`src/rtl/hazard_tracker_pkg.sv`:
```
// Shared constants for the D-stage hazard tracker: forwarding-select codes,
// Tuse encoding and default widths.
package hazard_tracker_pkg;

  localparam int AW_DEF = 5;
  localparam int TW_DEF = 2;

  localparam logic [1:0] FWD_RF = 2'd0;
  localparam logic [1:0] FWD_M  = 2'd1;
  localparam logic [1:0] FWD_W  = 2'd2;

  localparam logic [1:0] TUSE_NONE = 2'd3;

  // Smallest Tuse wins when several flags are set.
  function automatic logic [1:0] tuse_decode(input logic f0, input logic f1, input logic f2);
    logic [1:0] res;
    res = TUSE_NONE;
    if (f0)      res = 2'd0;
    else if (f1) res = 2'd1;
    else if (f2) res = 2'd2;
    return res;
  endfunction

endpackage

```
`src/rtl/hazard_fwd_sel.sv`:
```
// Forwarding select for one source register: the M result when it already
// exists, else the W result, else the register file.
module hazard_fwd_sel
  import hazard_tracker_pkg::*;
#(
  parameter int AW = AW_DEF,
  parameter int TW = TW_DEF
) (
  input  logic [AW-1:0] i_reg,
  input  logic          i_wr_m,
  input  logic [AW-1:0] i_a3_m,
  input  logic [TW-1:0] i_tnew_m,
  input  logic          i_wr_w,
  input  logic [AW-1:0] i_a3_w,
  output logic [1:0]    o_sel
);

  logic w_live;
  logic w_hit_m;
  logic w_hit_w;

  assign w_live  = (i_reg != '0);
  assign w_hit_m = w_live && i_wr_m && (i_a3_m == i_reg) && (i_tnew_m == '0);
  assign w_hit_w = w_live && i_wr_w && (i_a3_w == i_reg);

  always_comb begin
    o_sel = FWD_RF;
    if (w_hit_m)      o_sel = FWD_M;
    else if (w_hit_w) o_sel = FWD_W;
  end

endmodule

```
`src/rtl/hazard_tracker.sv`:
```
// Tuse/Tnew hazard unit: shadows producer info through E/M/W and derives the
// D-stage stall plus all forwarding selects combinationally.
module hazard_tracker
  import hazard_tracker_pkg::*;
#(
  parameter int AW = AW_DEF,
  parameter int TW = TW_DEF
) (
  input  logic          clk,
  input  logic          reset,
  input  logic [AW-1:0] rs_d,
  input  logic [AW-1:0] rt_d,
  input  logic          tuse_rs0,
  input  logic          tuse_rs1,
  input  logic          tuse_rt0,
  input  logic          tuse_rt1,
  input  logic          tuse_rt2,
  input  logic [TW-1:0] tnew_d,
  input  logic          regwrite_d,
  input  logic [AW-1:0] a3_d,
  output logic          stall,
  output logic [1:0]    fwd_rs_d,
  output logic [1:0]    fwd_rt_d,
  output logic [1:0]    fwd_rs_e,
  output logic [1:0]    fwd_rt_e,
  output logic          fwd_rt_m
);

  // Common width for Tnew/Tuse comparisons regardless of TW.
  localparam int CW = (TW > 2) ? TW : 2;

  logic          r_wr_e, r_wr_m, r_wr_w;
  logic [AW-1:0] r_a3_e, r_a3_m, r_a3_w;
  logic [TW-1:0] r_tnew_e, r_tnew_m;
  logic [AW-1:0] r_rs_e, r_rt_e, r_rt_m;

  logic [1:0]    w_tuse_rs, w_tuse_rt;
  logic [CW-1:0] w_tuse_rs_c, w_tuse_rt_c, w_tnew_e_c, w_tnew_m_c;
  logic          w_rs_used, w_rt_used, w_stall_rs, w_stall_rt;

  assign w_tuse_rs   = tuse_decode(tuse_rs0, tuse_rs1, 1'b0);
  assign w_tuse_rt   = tuse_decode(tuse_rt0, tuse_rt1, tuse_rt2);
  assign w_tuse_rs_c = CW'(w_tuse_rs);
  assign w_tuse_rt_c = CW'(w_tuse_rt);
  assign w_tnew_e_c  = CW'(r_tnew_e);
  assign w_tnew_m_c  = CW'(r_tnew_m);

  assign w_rs_used = (w_tuse_rs != TUSE_NONE) && (rs_d != '0);
  assign w_rt_used = (w_tuse_rt != TUSE_NONE) && (rt_d != '0);

  // A producer stalls D only if its result arrives later than the consumer needs it.
  assign w_stall_rs = w_rs_used &&
    ((r_wr_e && (r_a3_e == rs_d) && (w_tnew_e_c > w_tuse_rs_c)) ||
     (r_wr_m && (r_a3_m == rs_d) && (w_tnew_m_c > w_tuse_rs_c)));
  assign w_stall_rt = w_rt_used &&
    ((r_wr_e && (r_a3_e == rt_d) && (w_tnew_e_c > w_tuse_rt_c)) ||
     (r_wr_m && (r_a3_m == rt_d) && (w_tnew_m_c > w_tuse_rt_c)));

  assign stall = w_stall_rs || w_stall_rt;

  always_ff @(posedge clk) begin
    if (reset) begin
      r_wr_e   <= 1'b0;
      r_a3_e   <= '0;
      r_tnew_e <= '0;
      r_rs_e   <= '0;
      r_rt_e   <= '0;
      r_wr_m   <= 1'b0;
      r_a3_m   <= '0;
      r_tnew_m <= '0;
      r_rt_m   <= '0;
      r_wr_w   <= 1'b0;
      r_a3_w   <= '0;
    end else begin
      if (stall) begin
        r_wr_e   <= 1'b0;
        r_a3_e   <= '0;
        r_tnew_e <= '0;
        r_rs_e   <= '0;
        r_rt_e   <= '0;
      end else begin
        r_wr_e   <= regwrite_d && (a3_d != '0);
        r_a3_e   <= a3_d;
        r_tnew_e <= tnew_d;
        r_rs_e   <= rs_d;
        r_rt_e   <= rt_d;
      end
      r_wr_m   <= r_wr_e;
      r_a3_m   <= r_a3_e;
      r_rt_m   <= r_rt_e;
      r_tnew_m <= (r_tnew_e == '0) ? '0 : r_tnew_e - TW'(1);
      r_wr_w   <= r_wr_m;
      r_a3_w   <= r_a3_m;
    end
  end

  logic [AW-1:0] w_src [4];
  logic [1:0]    w_sel [4];

  assign w_src[0] = rs_d;
  assign w_src[1] = rt_d;
  assign w_src[2] = r_rs_e;
  assign w_src[3] = r_rt_e;

  for (genvar gi = 0; gi < 4; gi++) begin : g_fwd
    hazard_fwd_sel #(.AW(AW), .TW(TW)) u_sel (
      .i_reg    (w_src[gi]),
      .i_wr_m   (r_wr_m),
      .i_a3_m   (r_a3_m),
      .i_tnew_m (r_tnew_m),
      .i_wr_w   (r_wr_w),
      .i_a3_w   (r_a3_w),
      .o_sel    (w_sel[gi])
    );
  end

  assign fwd_rs_d = w_sel[0];
  assign fwd_rt_d = w_sel[1];
  assign fwd_rs_e = w_sel[2];
  assign fwd_rt_e = w_sel[3];
  assign fwd_rt_m = (r_rt_m != '0) && r_wr_w && (r_a3_w == r_rt_m);

endmodule

```
`config.mk`:
```
export PLATFORM = asap7
export DESIGN_NAME = hazard_tracker
export DESIGN_NICKNAME = d
export VERILOG_FILES = /design/src/rtl/hazard_tracker_pkg.sv /design/src/rtl/hazard_fwd_sel.sv /design/src/rtl/hazard_tracker.sv
export SDC_FILE = /design/constraint.sdc
export NUM_CORES = 1
export LEC_CHECK = 0
export BUFFER_PORTS_ARGS = -buffer_cell BUFx2_ASAP7_75t_R
export CAP_MARGIN = 20
export CORE_ASPECT_RATIO = 0.5
export CORE_UTILIZATION = 45
export CORNER = TC
export DETAILED_ROUTE_END_ITERATION = 7
export GPL_TIMING_DRIVEN = 0
export MAX_ROUTING_LAYER = M5
export PLACE_DENSITY = 0.67
export SLEW_MARGIN = 10
export SYNTH_ARGS = -nofsm -noshare
export SYNTH_HDL_FRONTEND = slang
export SYNTH_HIERARCHICAL = 1
export SYNTH_MINIMUM_KEEP_SIZE = 0
export SYNTH_SLANG_ARGS = --single-unit
```
`constraint.sdc`:
```
# times in ps, capacitances in fF
create_clock -name clk -period 235 [get_ports clk]
set_input_delay 0 -clock clk [delete_from_list [all_inputs] [get_ports clk]]
set_output_delay 0 -clock clk [all_outputs]
set_load 2 [all_outputs]
```
==> results of run 1 <==
layout by cell type, fill, tap and decap left out, drive strengths merged:
| master | Yosys | final |
|---|---|---|
| BUF | 10 | 114 |
| INV | 39 | 42 |
| XNOR2 | 38 | 38 |
| DFFHQN | 37 | 37 |
| AND4 | 26 | 26 |
| NOR2 | 22 | 22 |
| XOR2 | 18 | 18 |
| OA21 | 10 | 10 |
| OR4 | 8 | 8 |
| OR5 | 7 | 7 |
| OAI21 | 6 | 6 |
| AO22 | 5 | 5 |
| AND5 | 5 | 5 |
| NAND2 | 5 | 5 |
| NOR3 | 4 | 4 |
| AND3 | 3 | 3 |
| AO21 | 2 | 2 |
| OR2 | 1 | 1 |
| AO32 | 1 | 1 |
| AND2 | 1 | 1 |
| AOI22 | 1 | 1 |
| OR3 | 1 | 1 |
synthesized netlist by cell type, drive strengths merged:
cell     n
INV     39
XNOR2   38
DFFHQN  37
AND4    26
NOR2    22
XOR2    18
BUF     10
OA21    10
OR4      8
OR5      7
OAI21    6
AND5     5
AO22     5
NAND2    5
NOR3     4
AND3     3
AO21     2
AND2     1
AO32     1
AOI22    1
OR2      1
OR3      1
through the flow:
| step | setup TNS, ps | power, mW |
|---|---|---|
| 3_3_place_gp | -804 | 0.298 |
| 5_1_grt | -1792 | 0.437 |
| 4_1_cts | -1814 | 0.422 |
| 6_report | -1632 | 0.426 |
| 2_1_floorplan | -248 | 0.279 |
| 3_5_place_dp | -820 | 0.300 |
worst reg2reg max path, stage by stage, from the launching register on:
cell	delay, ps
DFFHQNx1	70
XNOR2x2	42
OR4x1	40
OR4x1	35
AO21x2	31
BUFx12f	20
BUFx3	20
BUFx6f	19
AND4x2	18
power groups by stage:
stage	Sequential, mW	Clock, mW	Combinational, mW
detailed placement	0.207	0	0.0925
global placement	0.207	0	0.0913
finish	0.199	0.115	0.112
global route	0.200	0.121	0.116
floorplan	0.206	0	0.0729
CTS	0.199	0.115	0.108
logic make-up (layout without fill, tap and decap cells):
group	count (synthesis)	after routing	synth area share [%]
and+or+nand+nor	83	83	27.8
xor gates and xnor gates	56	56	26.0
buffers and inverters	49	156	7.81
DFF	37	37	30.4
AOI/OAI and AO/OA	25	25	7.94
flip-flops by register name, indices dropped and copies added, names as in the netlist, 2 cells and up:
signal	count
r_rt_e	5
r_rt_m	5
r_a3_m	5
r_a3_w	5
r_a3_e	5
r_tnew_e	2
r_rs_e	5
r_tnew_m	2
area by class of cell:
type	instances	area (um^2)	area share (%)
multi-input cells	164	22.1	47.8
clock buffers	5	0.510	1.10
flip-flops and latches	37	10.8	23.3
plain buffers	9	0.977	2.11
inverters	39	1.91	4.13
clock inverters	3	0.262	0.568
well taps	44	1.28	2.78
repair buffers	100	8.40	18.2
per-layer routing:
metal / vias up / track usage (%) / share of wire [%]
M7: - / - / 0
M6: 0 / - / 0
M5: 0 / 2.44 / 3.1
M4: 27 / 1.75 / 11
M3: 144 / 17.2 / 48
M2: 1382 / 18.0 / 37
M1: 1030 / - / -
path summary, 6_finish.rpt:
check        cells past startpoint         to
min                              4  r_a3_w[3]
min reg2reg                      1  r_rt_m[1]
max reg2reg                      8  r_rs_e[0]
max                              7      stall
what timing repair did:
| action | in CTS | in global routing |
|---|---|---|
| hold buffers | 46 | 0 |
| endpoints found under the setup margin | 28 | 28 |
| gates resized for setup | 3 | 44 |
| setup buffers | 8 | 11 |
| gates cloned | 0 | 2 |
| hold endpoints to repair | 26 | 0 |
| pin swaps | 6 | 18 |
==> results.md, run 1 <==
- Run status: finished, violations left
- Failing checks: setup timing
- Die W: 14.6 um
- Post-route antenna net violation count: 0
- Critical path fanouts, max: 4
- Sequential share of power: 46.8%
- Filler cells: 359
- Worst vdd ir: 0.00425 V
- Final setup viols: 27
- # diodes: 0
- Setup crit start: r_a3_m[3]
- DRT M2 WL: 291 um
- Crit path cell chain: XNOR2x2 > OR4x1 > OR4x1 > AO21x2 > BUFx12f > NAND2x2 > BUFx3
- Iteration-0 DRC Markers: 28
- H-tree depth: 2
- Beginning of the worst hold path: reset
- DIE AREA: 120 um^2
- Synth top area share: between 30% and 40%
- Synthesized area: 35.5 um^2
- Count of final max-slew check failures: 0
- R2r startpoint: r_a3_m[3]
- Non-Filler Instances: 401
- Final instance area: 46.2 um^2
- Die H: around 8.3 um
- Worst-Margin Slew: 68.9 ps
- Sw Ratio: 29.4%
- Post-layout nets: 381
- Pwr dens: between 9000 and 10,000 nW/um^2
- Net count after synthesis: 275
- Area leader, netlist: DFFHQNx1
- RSZ-0062 raised after global routing: yes
- Number of hold violations in the final report: 0
- Worst Path Required: roughly 240 ps
- CP top delay family: simple AND/OR/NAND/NOR gates
- Setup WS pre-CTS: -44.6 ps
- Largest net degree at the start of global routing: 14
- CP startpoint kind: register
- CP peak stage delay: approximately 70 ps
- Total GRT Usage: 10.6%
- Sw Pwr: 0.125 mW
- Routed WL: 780 um
- Initial Util: 47.9%
- Combinational fraction of design power: between 20% and 30%
- Largest cells by area after synthesis: DFFHQNx1, XNOR2x2, XOR2x2
- Worst hold path type: primary input to register
- Placement-stage cell area: 39.1 um^2
- Crit path time final: between 300 and 400 ps
- DP HPWL: 552 um
- Crit Path Class: register to output pin
- M4 Routed Length: 86 um
- Leak: 42.7 nW
- Int Pwr: 0.301 mW
- Clk Latency, worst-skew pair: 57 ps
- CP endpoint kind: output pin
- Distinct cells, synth: 29
- Clk root buf: BUFx4
- Fin worst setup slack: -86.4 ps
- TritonCTS clock tree: built
- Most used cell, CP: OR4x1
- Min Hold Slack: roughly 3 ps
- Worst-path clk slew: 25 ps
- GRT overflow: 0
- CTS max path bufs: 2
- Sequential share of the synthesized area: 30.4%
- Clock skew: between 3 and 4 ps
- CORE AREA: 74.1 um^2
- Flops & latches, synth: 37
- Layout Utilization: 62.4%
- Area delta synth->final: 30.3%
- Via count: 2,583
- Crit path buffers/inverters: 2
- First-pass GRT wire length: between 1000 and 1500 um
- FP Rows: 22
- IO Count: 35
- Fmax: slightly above 3000 MHz
- CTS Buf Count: 5
- Crit share post-route: 137%
- Slew HR: about four fifths
- Synth warnings: 36
- CP max stage cell: DFFHQNx1
- Routability cong.: just under 0.6
- CTS sink count: 37
- Synth Area per Inst: 0.142 um^2
- Max-Cap Viols: 0
- Crit path DAT: about 320 ps
- M3 WL: 377 um
- Vias in the first global route: approximately 2.5k
- Share of cells above drive strength 1: 56.3%
- R2R Setup Slk: -63 ps
- Number of remaining DRC errors: 0
- Clock Power Share: 26.9%
- First-pass DRT Iterations: 4
- I/O Buffers: 33
- Placed cell count: 327
- DR vias/cell: ~6.4
- WL per Instance: approximately 1.9 um
- Mapped Cells: 250
Power figures use the tool's default switching activity.
==> inputs of run 2 (changes only) <==
- BUFFER_PORTS_ARGS: -buffer_cell BUFx2_ASAP7_75t_R -> -buffer_cell BUFx4_ASAP7_75t_R
==> run 2 against run 1 <==
The run still ends with setup timing unresolved. Largest power group unchanged. Die area unchanged. Total power up 1.3%. Clock-buffer cell count unchanged. Highest routed layer unchanged. Sequential power about the same.
==> results.md, run 2 (synthesis gave the netlist of run 1 again) <==
- Slew HR: 78.0% (was 78.5%)
- Combinational fraction of design power: 27.4% (was 26.3%)
- TritonCTS clock tree: built (unchanged)
- Total GRT Usage: 10.9% (was 10.6%)
- M3 WL: 393 um (was 377 um)
- Largest net degree at the start of global routing: 14 (unchanged)
- # diodes: 0 (unchanged)
- Die H: 8.28 um (unchanged)
- Crit Path Class: register to output pin (unchanged)
- Clk Latency, worst-skew pair: 56 ps (was 57 ps)
- Fin worst setup slack: -83.3 ps (was -86.4 ps)
- Clock Power Share: 26.5% (was 26.9%)
- Multi-input gate area: 22.1 um^2 (unchanged)
- WL per Instance: 1.99 um (was 1.95 um)
- Max-Cap Viols: 0 (unchanged)
- Via count: 2,653 (was 2,583)
- Crit path buffers/inverters: 2 (unchanged)
- Most frequent cells in the layout: BUFx2, DFFHQNx1, INVx1 (unchanged)
- IO Count: 35 (unchanged)
- Vias in the first global route: 2,464 (was 2,523)
- First-pass DRT Iterations: 4 (unchanged)
- CP peak stage delay: 66 ps (was 70 ps)
- Critical path fanouts, max: 3 (was 4)
- GRT overflow: 0 (unchanged)
- Area delta synth->final: 34.9% (was 30.3%)
- Sw Ratio: 29.1% (was 29.4%)
- CTS max path bufs: 2 (unchanged)
- Post-layout nets: 384 (was 381)
- Beginning of the worst hold path: reset (unchanged)
- Routability cong.: 0.583 (was 0.590)
- Final setup viols: 27 (unchanged)
- CTS sink count: 37 (unchanged)
- Die W: 14.6 um (unchanged)
- Iteration-0 DRC Markers: 34 (was 28)
- H-tree depth: 2 (unchanged)
- Clk root buf: BUFx4 (unchanged)
- DIE AREA: 120 um^2 (unchanged)
- Setup WS pre-CTS: -48.1 ps (was -44.6 ps)
- Int Pwr: 0.306 mW (was 0.301 mW)
- CP max stage cell: DFFHQNx1 (unchanged)
- M4 Routed Length: 67 um (was 86 um)
- Failing checks: setup timing (unchanged)
- CP startpoint kind: register (unchanged)
- Post-route antenna net violation count: 0 (unchanged)
- Number of remaining DRC errors: 0 (unchanged)
- Pwr dens: 9030 nW/um^2 (was 9220 nW/um^2)
- Filler cells: 348 (was 359)
- Commonest non-fill, non-tap cell in the layout: BUFx2 (unchanged)
- Worst vdd ir: 0.00451 V (was 0.00425 V)
- Setup crit start: r_a3_m[2] (was r_a3_m[3])
- First-pass GRT wire length: 1240 um (was 1220 um)
- Fin Setup TNS: -1437 ps (was -1632 ps)
- Placement-stage cell area: 40.1 um^2 (was 39.1 um^2)
- Crit path time final: 318 ps (was 321 ps)
- RSZ-0062 raised after global routing: yes (unchanged)
- Fmax: 3140 MHz (was 3110 MHz)
- Clock skew: 3.09 ps (was 3.28 ps)
- Worst Path Required: 235 ps (about the same)
- Crit path cell chain: XNOR2x2 > OR4x1 > OR4x1 > AO21x2 > BUFx12f > NAND2x2 > BUFx6f (was XNOR2x2 > OR4x1 > OR4x1 > AO21x2 > BUFx12f > NAND2x2 > BUFx3)
- CP top delay family: simple AND/OR/NAND/NOR gates (unchanged)
- Worst hold path type: primary input to register (unchanged)
- I/O Buffers: 33 (unchanged)
- Routed WL: 805 um (was 780 um)
- FF+latch area: 10.8 um^2 (unchanged)
- Total power: 0.432 mW (was 0.426 mW)
- R2r startpoint: r_a3_m[2] (was r_a3_m[3])
- Worst-Margin Slew: 70.3 ps (was 68.9 ps)
- Most used cell, CP: OR4x1 (unchanged)
- Final instance area: 47.8 um^2 (was 46.2 um^2)
- Sw Pwr: 0.126 mW (was 0.125 mW)
- Initial Util: 47.9% (unchanged)
- DR vias/cell: 6.57 (was 6.44)
- CORE AREA: 74.1 um^2 (unchanged)
- Count of final max-slew check failures: 0 (unchanged)
- Sequential share of power: 46.1% (was 46.8%)
- DRT M2 WL: 313 um (was 291 um)
- CTS Buf Count: 5 (unchanged)
- FP Rows: 22 (unchanged)
- CP endpoint kind: output pin (unchanged)
- Worst-path clk slew: 25 ps (about the same)
- DP HPWL: 553 um (was 552 um)
- Number of hold violations in the final report: 0 (unchanged)
- Share of cells above drive strength 1: 56.4% (was 56.3%)
- Run status: finished, violations left (unchanged)
- Leak: 46.7 nW (was 42.7 nW)
- Crit path DAT: 318 ps (was 321 ps)
- Crit share post-route: 135% (was 137%)
==> run 2: cell count changes in the layout (fill, tap and decap cells not counted), sizes merged <==
| cell | delta |
|---|---|
| BUF | +3 |
==> run 2: metal layers <==
metal	track usage (%)	up-vias	part of all wire, %
M7	-	-	0
M6	-	0	0
M5	2.77	0	3.7
M4	1.46	28	8.3
M3	16.8	157	49
M2	19.5	1431	39
M1	-	1037	-
==> run 2: path summary, 6_finish.rpt <==
kind | end | slack [ps] | cells past startpoint
worst max-delay path | stall | -83 | 7
worst min-delay path | r_a3_w[2] | 3 | 4
worst min register to register | r_rt_m[1] | 53 | 1
worst max register to register | r_tnew_e[0] | -58 | 8
==> run 2: repair_timing <==
item | CTS | global route
hold buffers | 45 | 0
endpoints found under the hold margin | 26 | 0
setup endpoints to repair | 28 | 28
pin swaps | 15 | 24
gates cloned | 1 | 0
resized for setup | 38 | 15
setup buffers | 11 | 14
==> run 2: power groups by stage <==
stage,logic [mW],clock network [mW],registers (mW)
3_5_place_dp,0.0967,0,0.207
6_report,0.118,0.115,0.199
5_1_grt,0.123,0.121,0.199
2_1_floorplan,0.0729,0,0.206
3_3_place_gp,0.0955,0,0.207
4_1_cts,0.113,0.114,0.199
==> run 2: worst register-to-register path, stage delays in order, from the launching register on <==
cell,delay [ps]
DFFHQNx1,66
XNOR2x2,41
OR4x1,40
OR4x1,35
AO21x2,31
BUFx12f,21
BUFx3,20
BUFx12f,19
AND4x2,17
==> run 2: cell type report <==
| cell class | instances | share of cell area, % |
|---|---|---|
| multi-input cells | 164 | 46.2 |
| flip-flops and latches | 37 | 22.6 |
| repair buffers | 103 | 20.9 |
| inverters | 39 | 3.99 |
| well taps | 44 | 2.68 |
| plain buffers | 9 | 2.04 |
| clock buffers | 5 | 1.07 |
| clock inverters | 3 | 0.549 |
==> run 2: stage by stage <==
step	utilization [%]	hold slack, ps	cells
finish	64.5	3.26	404
global route	64.5	5.25	404
CTS	62.2	1.90	391
detailed placement	54.1	28.0	327
global placement	54.1	27.9	327
floorplan	-	2.05	250
==> inputs of run 3 (changes only) <==
- SYNTH_HIERARCHICAL: 1 -> not set
- SYNTH_MINIMUM_KEEP_SIZE: 0 -> not set
==> run 3 against run 2 <==
The flow still finishes with violations (setup timing). Final cell count shrank 14%. Maximum frequency grew 8.1%. Sequential power is essentially flat. Total power shrank 3.9%. Critical path depth rose by 1. Worst hold slack better by 1.1 ps. Critical endpoint is now r_wr_e.
==> results.md, run 3 <==
- Die H: 7.86 um (was 8.28 um)
- Final setup viols: 28 (was 27)
- Count of final max-slew check failures: 0 (unchanged)
- M4 Routed Length: 39 um (was 67 um)
- WL per Instance: 1.74 um (was 1.99 um)
- Initial Util: 46.8% (was 47.9%)
- Fin worst setup slack: -59.5 ps (was -83.3 ps)
- DRT M2 WL: 243 um (was 313 um)
- Share of cells above drive strength 1: 62.1% (was 56.4%)
- CP endpoint kind: register (was output pin)
- Routed WL: 607 um (was 805 um)
- CTS Buf Count: 5 (unchanged)
- Routability cong.: 0.564 (was 0.583)
- RSZ-0062 raised after global routing: yes (unchanged)
- M3 WL: 299 um (was 393 um)
- H-tree depth: 2 (unchanged)
- Sequential share of the synthesized area: 34.9% (was 30.4%)
- First-pass GRT wire length: 967 um (was 1240 um)
- Total power: 0.415 mW (was 0.432 mW)
- Most frequent cells in the layout: BUFx2, XOR2x2, DFFHQNx1 (was BUFx2, DFFHQNx1, INVx1)
- Worst-path clk slew: 21 ps (was 25 ps)
- FP Rows: 21 (was 22)
- Largest net degree at the start of global routing: 11 (was 14)
- Clk Latency, worst-skew pair: 55 ps (was 56 ps)
- Layout Utilization: 63.1% (was 64.5%)
- Synth top area share: 34.9% (was 30.4%)
- Max-Cap Viols: 0 (unchanged)
- # diodes: 0 (unchanged)
- CORE AREA: 66.1 um^2 (was 74.1 um^2)
- Area leader, netlist: DFFHQNx1 (unchanged)
- Post-route antenna net violation count: 0 (unchanged)
- CP startpoint kind: register (unchanged)
- Failing checks: setup timing (unchanged)
- CTS sink count: 37 (unchanged)
- Clock Power Share: 25.7% (was 26.5%)
- Min Hold Slack: 4.32 ps (was 3.26 ps)
- Flops & latches, synth: 37 (unchanged)
- FF+latch area: 10.8 um^2 (about the same)
- First-pass DRT Iterations: 3 (was 4)
- Via count: 2,129 (was 2,653)
- Clock skew: 3.18 ps (was 3.09 ps)
- Sw Ratio: 24.6% (was 29.1%)
- Iteration-0 DRC Markers: 27 (was 34)
- Crit Path Class: register to register (was register to output pin)
- Synthesized area: 30.9 um^2 (was 35.5 um^2)
- Crit share post-route: 125% (was 135%)
- Vias in the first global route: 2,118 (was 2,464)
- Multi-input gate area: 18.5 um^2 (was 22.1 um^2)
- DR vias/cell: 6.12 (was 6.57)
- Clk root buf: BUFx4 (unchanged)
- CTS max path bufs: 2 (unchanged)
- Distinct cells, synth: 28 (was 29)
- Count leader, synth: XOR2x2 (was INVx1)
- Worst vdd ir: 0.00374 V (was 0.00451 V)
- Worst hold path type: primary input to register (unchanged)
- Leak: 40.2 nW (was 46.7 nW)
- Fin Setup TNS: -1356 ps (was -1437 ps)
- Critical path fanouts, max: 4 (was 3)
- Pwr dens: 9950 nW/um^2 (was 9030 nW/um^2)
- Post-layout nets: 331 (was 384)
- Combinational fraction of design power: 25.6% (was 27.4%)
- Total GRT Usage: 9.31% (was 10.9%)
- Commonest cells post-synth: XOR2x2, DFFHQNx1, NOR2x1 (was INVx1, DFFHQNx1, NOR2x1, XNOR2x2, XOR2x2)
- Number of hold violations in the final report: 0 (unchanged)
- IO Count: 35 (unchanged)
- Net count after synthesis: 237 (was 275)
- Fmax: 3400 MHz (was 3140 MHz)
- DIE AREA: 108 um^2 (was 120 um^2)
- R2R Setup Slk: -60 ps (was -58 ps)
- Die W: 13.7 um (was 14.6 um)
- GRT overflow: 0 (unchanged)
- Commonest non-fill, non-tap cell in the layout: BUFx2 (unchanged)
- DP HPWL: 431 um (was 553 um)
- I/O Buffers: 32 (was 33)
- Crit path DAT: 338 ps (was 318 ps)
- Post-synth ARST share: 0% (unchanged)
- Synth Area per Inst: 0.146 um^2 (was 0.142 um^2)
- Sequential share of power: 48.8% (was 46.1%)
- Worst-Margin Slew: 62.3 ps (was 70.3 ps)
- Worst Path Required: 278 ps (was 235 ps)
- Number of remaining DRC errors: 0 (unchanged)
- Run status: finished, violations left (unchanged)
- Synth warnings: 1 (was 36)
- Filler cells: 319 (was 348)
- Largest cells by area after synthesis: DFFHQNx1, XOR2x2, XNOR2x2 (was DFFHQNx1, XNOR2x2, XOR2x2)
- Synth Flop Type: DFFHQNx1 (unchanged)
- Area delta synth->final: 34.8% (was 34.9%)
- Int Pwr: 0.313 mW (was 0.306 mW)
- Slew HR: 80.5% (was 78.0%)
- Setup WS pre-CTS: -67.8 ps (was -48.1 ps)
- Crit path time final: 295 ps (was 318 ps)
- Mapped Cells: 212 (was 250)
- Sw Pwr: 0.102 mW (was 0.126 mW)
- TritonCTS clock tree: built (unchanged)
## run 3: stage by stage
step           instances  area [um^2]
2_1_floorplan        212         30.9
3_3_place_gp         286         35.4
3_5_place_dp         286         35.4
4_1_cts              342         41.0
5_1_grt              348         41.7
6_report             348         41.7
## run 3: area by class of cell
type	count	share of cell area [%]
inverter	16	1.68
sequential	37	26.0
timing repair buffer	88	20.2
buffer	12	3.08
multi-input combinational	146	44.4
clock buffer	7	1.68
tap	42	2.94
## run 3: logic make-up (layout without fill, tap and decap cells)
| logic type | count (synthesis) | after routing | synth area share (%) |
|---|---|---|---|
| compound gates | 16 | 16 | 6.08 |
| xor+xnor | 49 | 49 | 25.4 |
| buf+inv | 29 | 123 | 6.22 |
| flops | 37 | 37 | 34.9 |
| simple gates | 81 | 81 | 27.4 |
## run 3: worst paths after layout
kind,from,to,cells past startpoint
worst max-delay path,r_a3_m[1],r_wr_e,8
worst min register to register,r_wr_m,r_wr_w,1
worst max register to register,r_a3_m[1],r_wr_e,8
worst min-delay path,a3_d[2],r_a3_e[2],4
## run 3: repair_timing
| action | CTS | global route |
|---|---|---|
| hold buffers | 40 | 1 |
| pin swaps | 20 | 9 |
| gates resized for setup | 32 | 6 |
| endpoints found under the hold margin | 27 | 1 |
| cloned | 0 | 1 |
| endpoints found under the setup margin | 28 | 28 |
| setup buffers | 10 | 5 |
## run 3: power by group through the flow
stage	registers [mW]	logic (mW)	clock network, mW
3_5_place_dp	0.210	0.0838	0
4_1_cts	0.202	0.102	0.109
5_1_grt	0.203	0.110	0.114
2_1_floorplan	0.208	0.0636	0
6_report	0.202	0.106	0.106
3_3_place_gp	0.210	0.0830	0
## run 3: layer usage
layer | GRT usage, % | vias up | part of all wire, %
M6 | - | 0 | 0
M2 | 15.3 | 1116 | 40
M1 | - | 889 | -
M3 | 15.2 | 98 | 49
M5 | 2.08 | 0 | 4.0
M7 | - | - | 0
M4 | 1.96 | 26 | 6.4
## run 3: critical path, cell delays in order, from the launching register on
cell,delay (ps)
DFFHQNx2,71
XOR2x2,32
OA211x2,36
AND3x1,20
AOI21x1,18
AND4x2,45
BUFx6f,23
BUFx6f,16
AND3x1,22
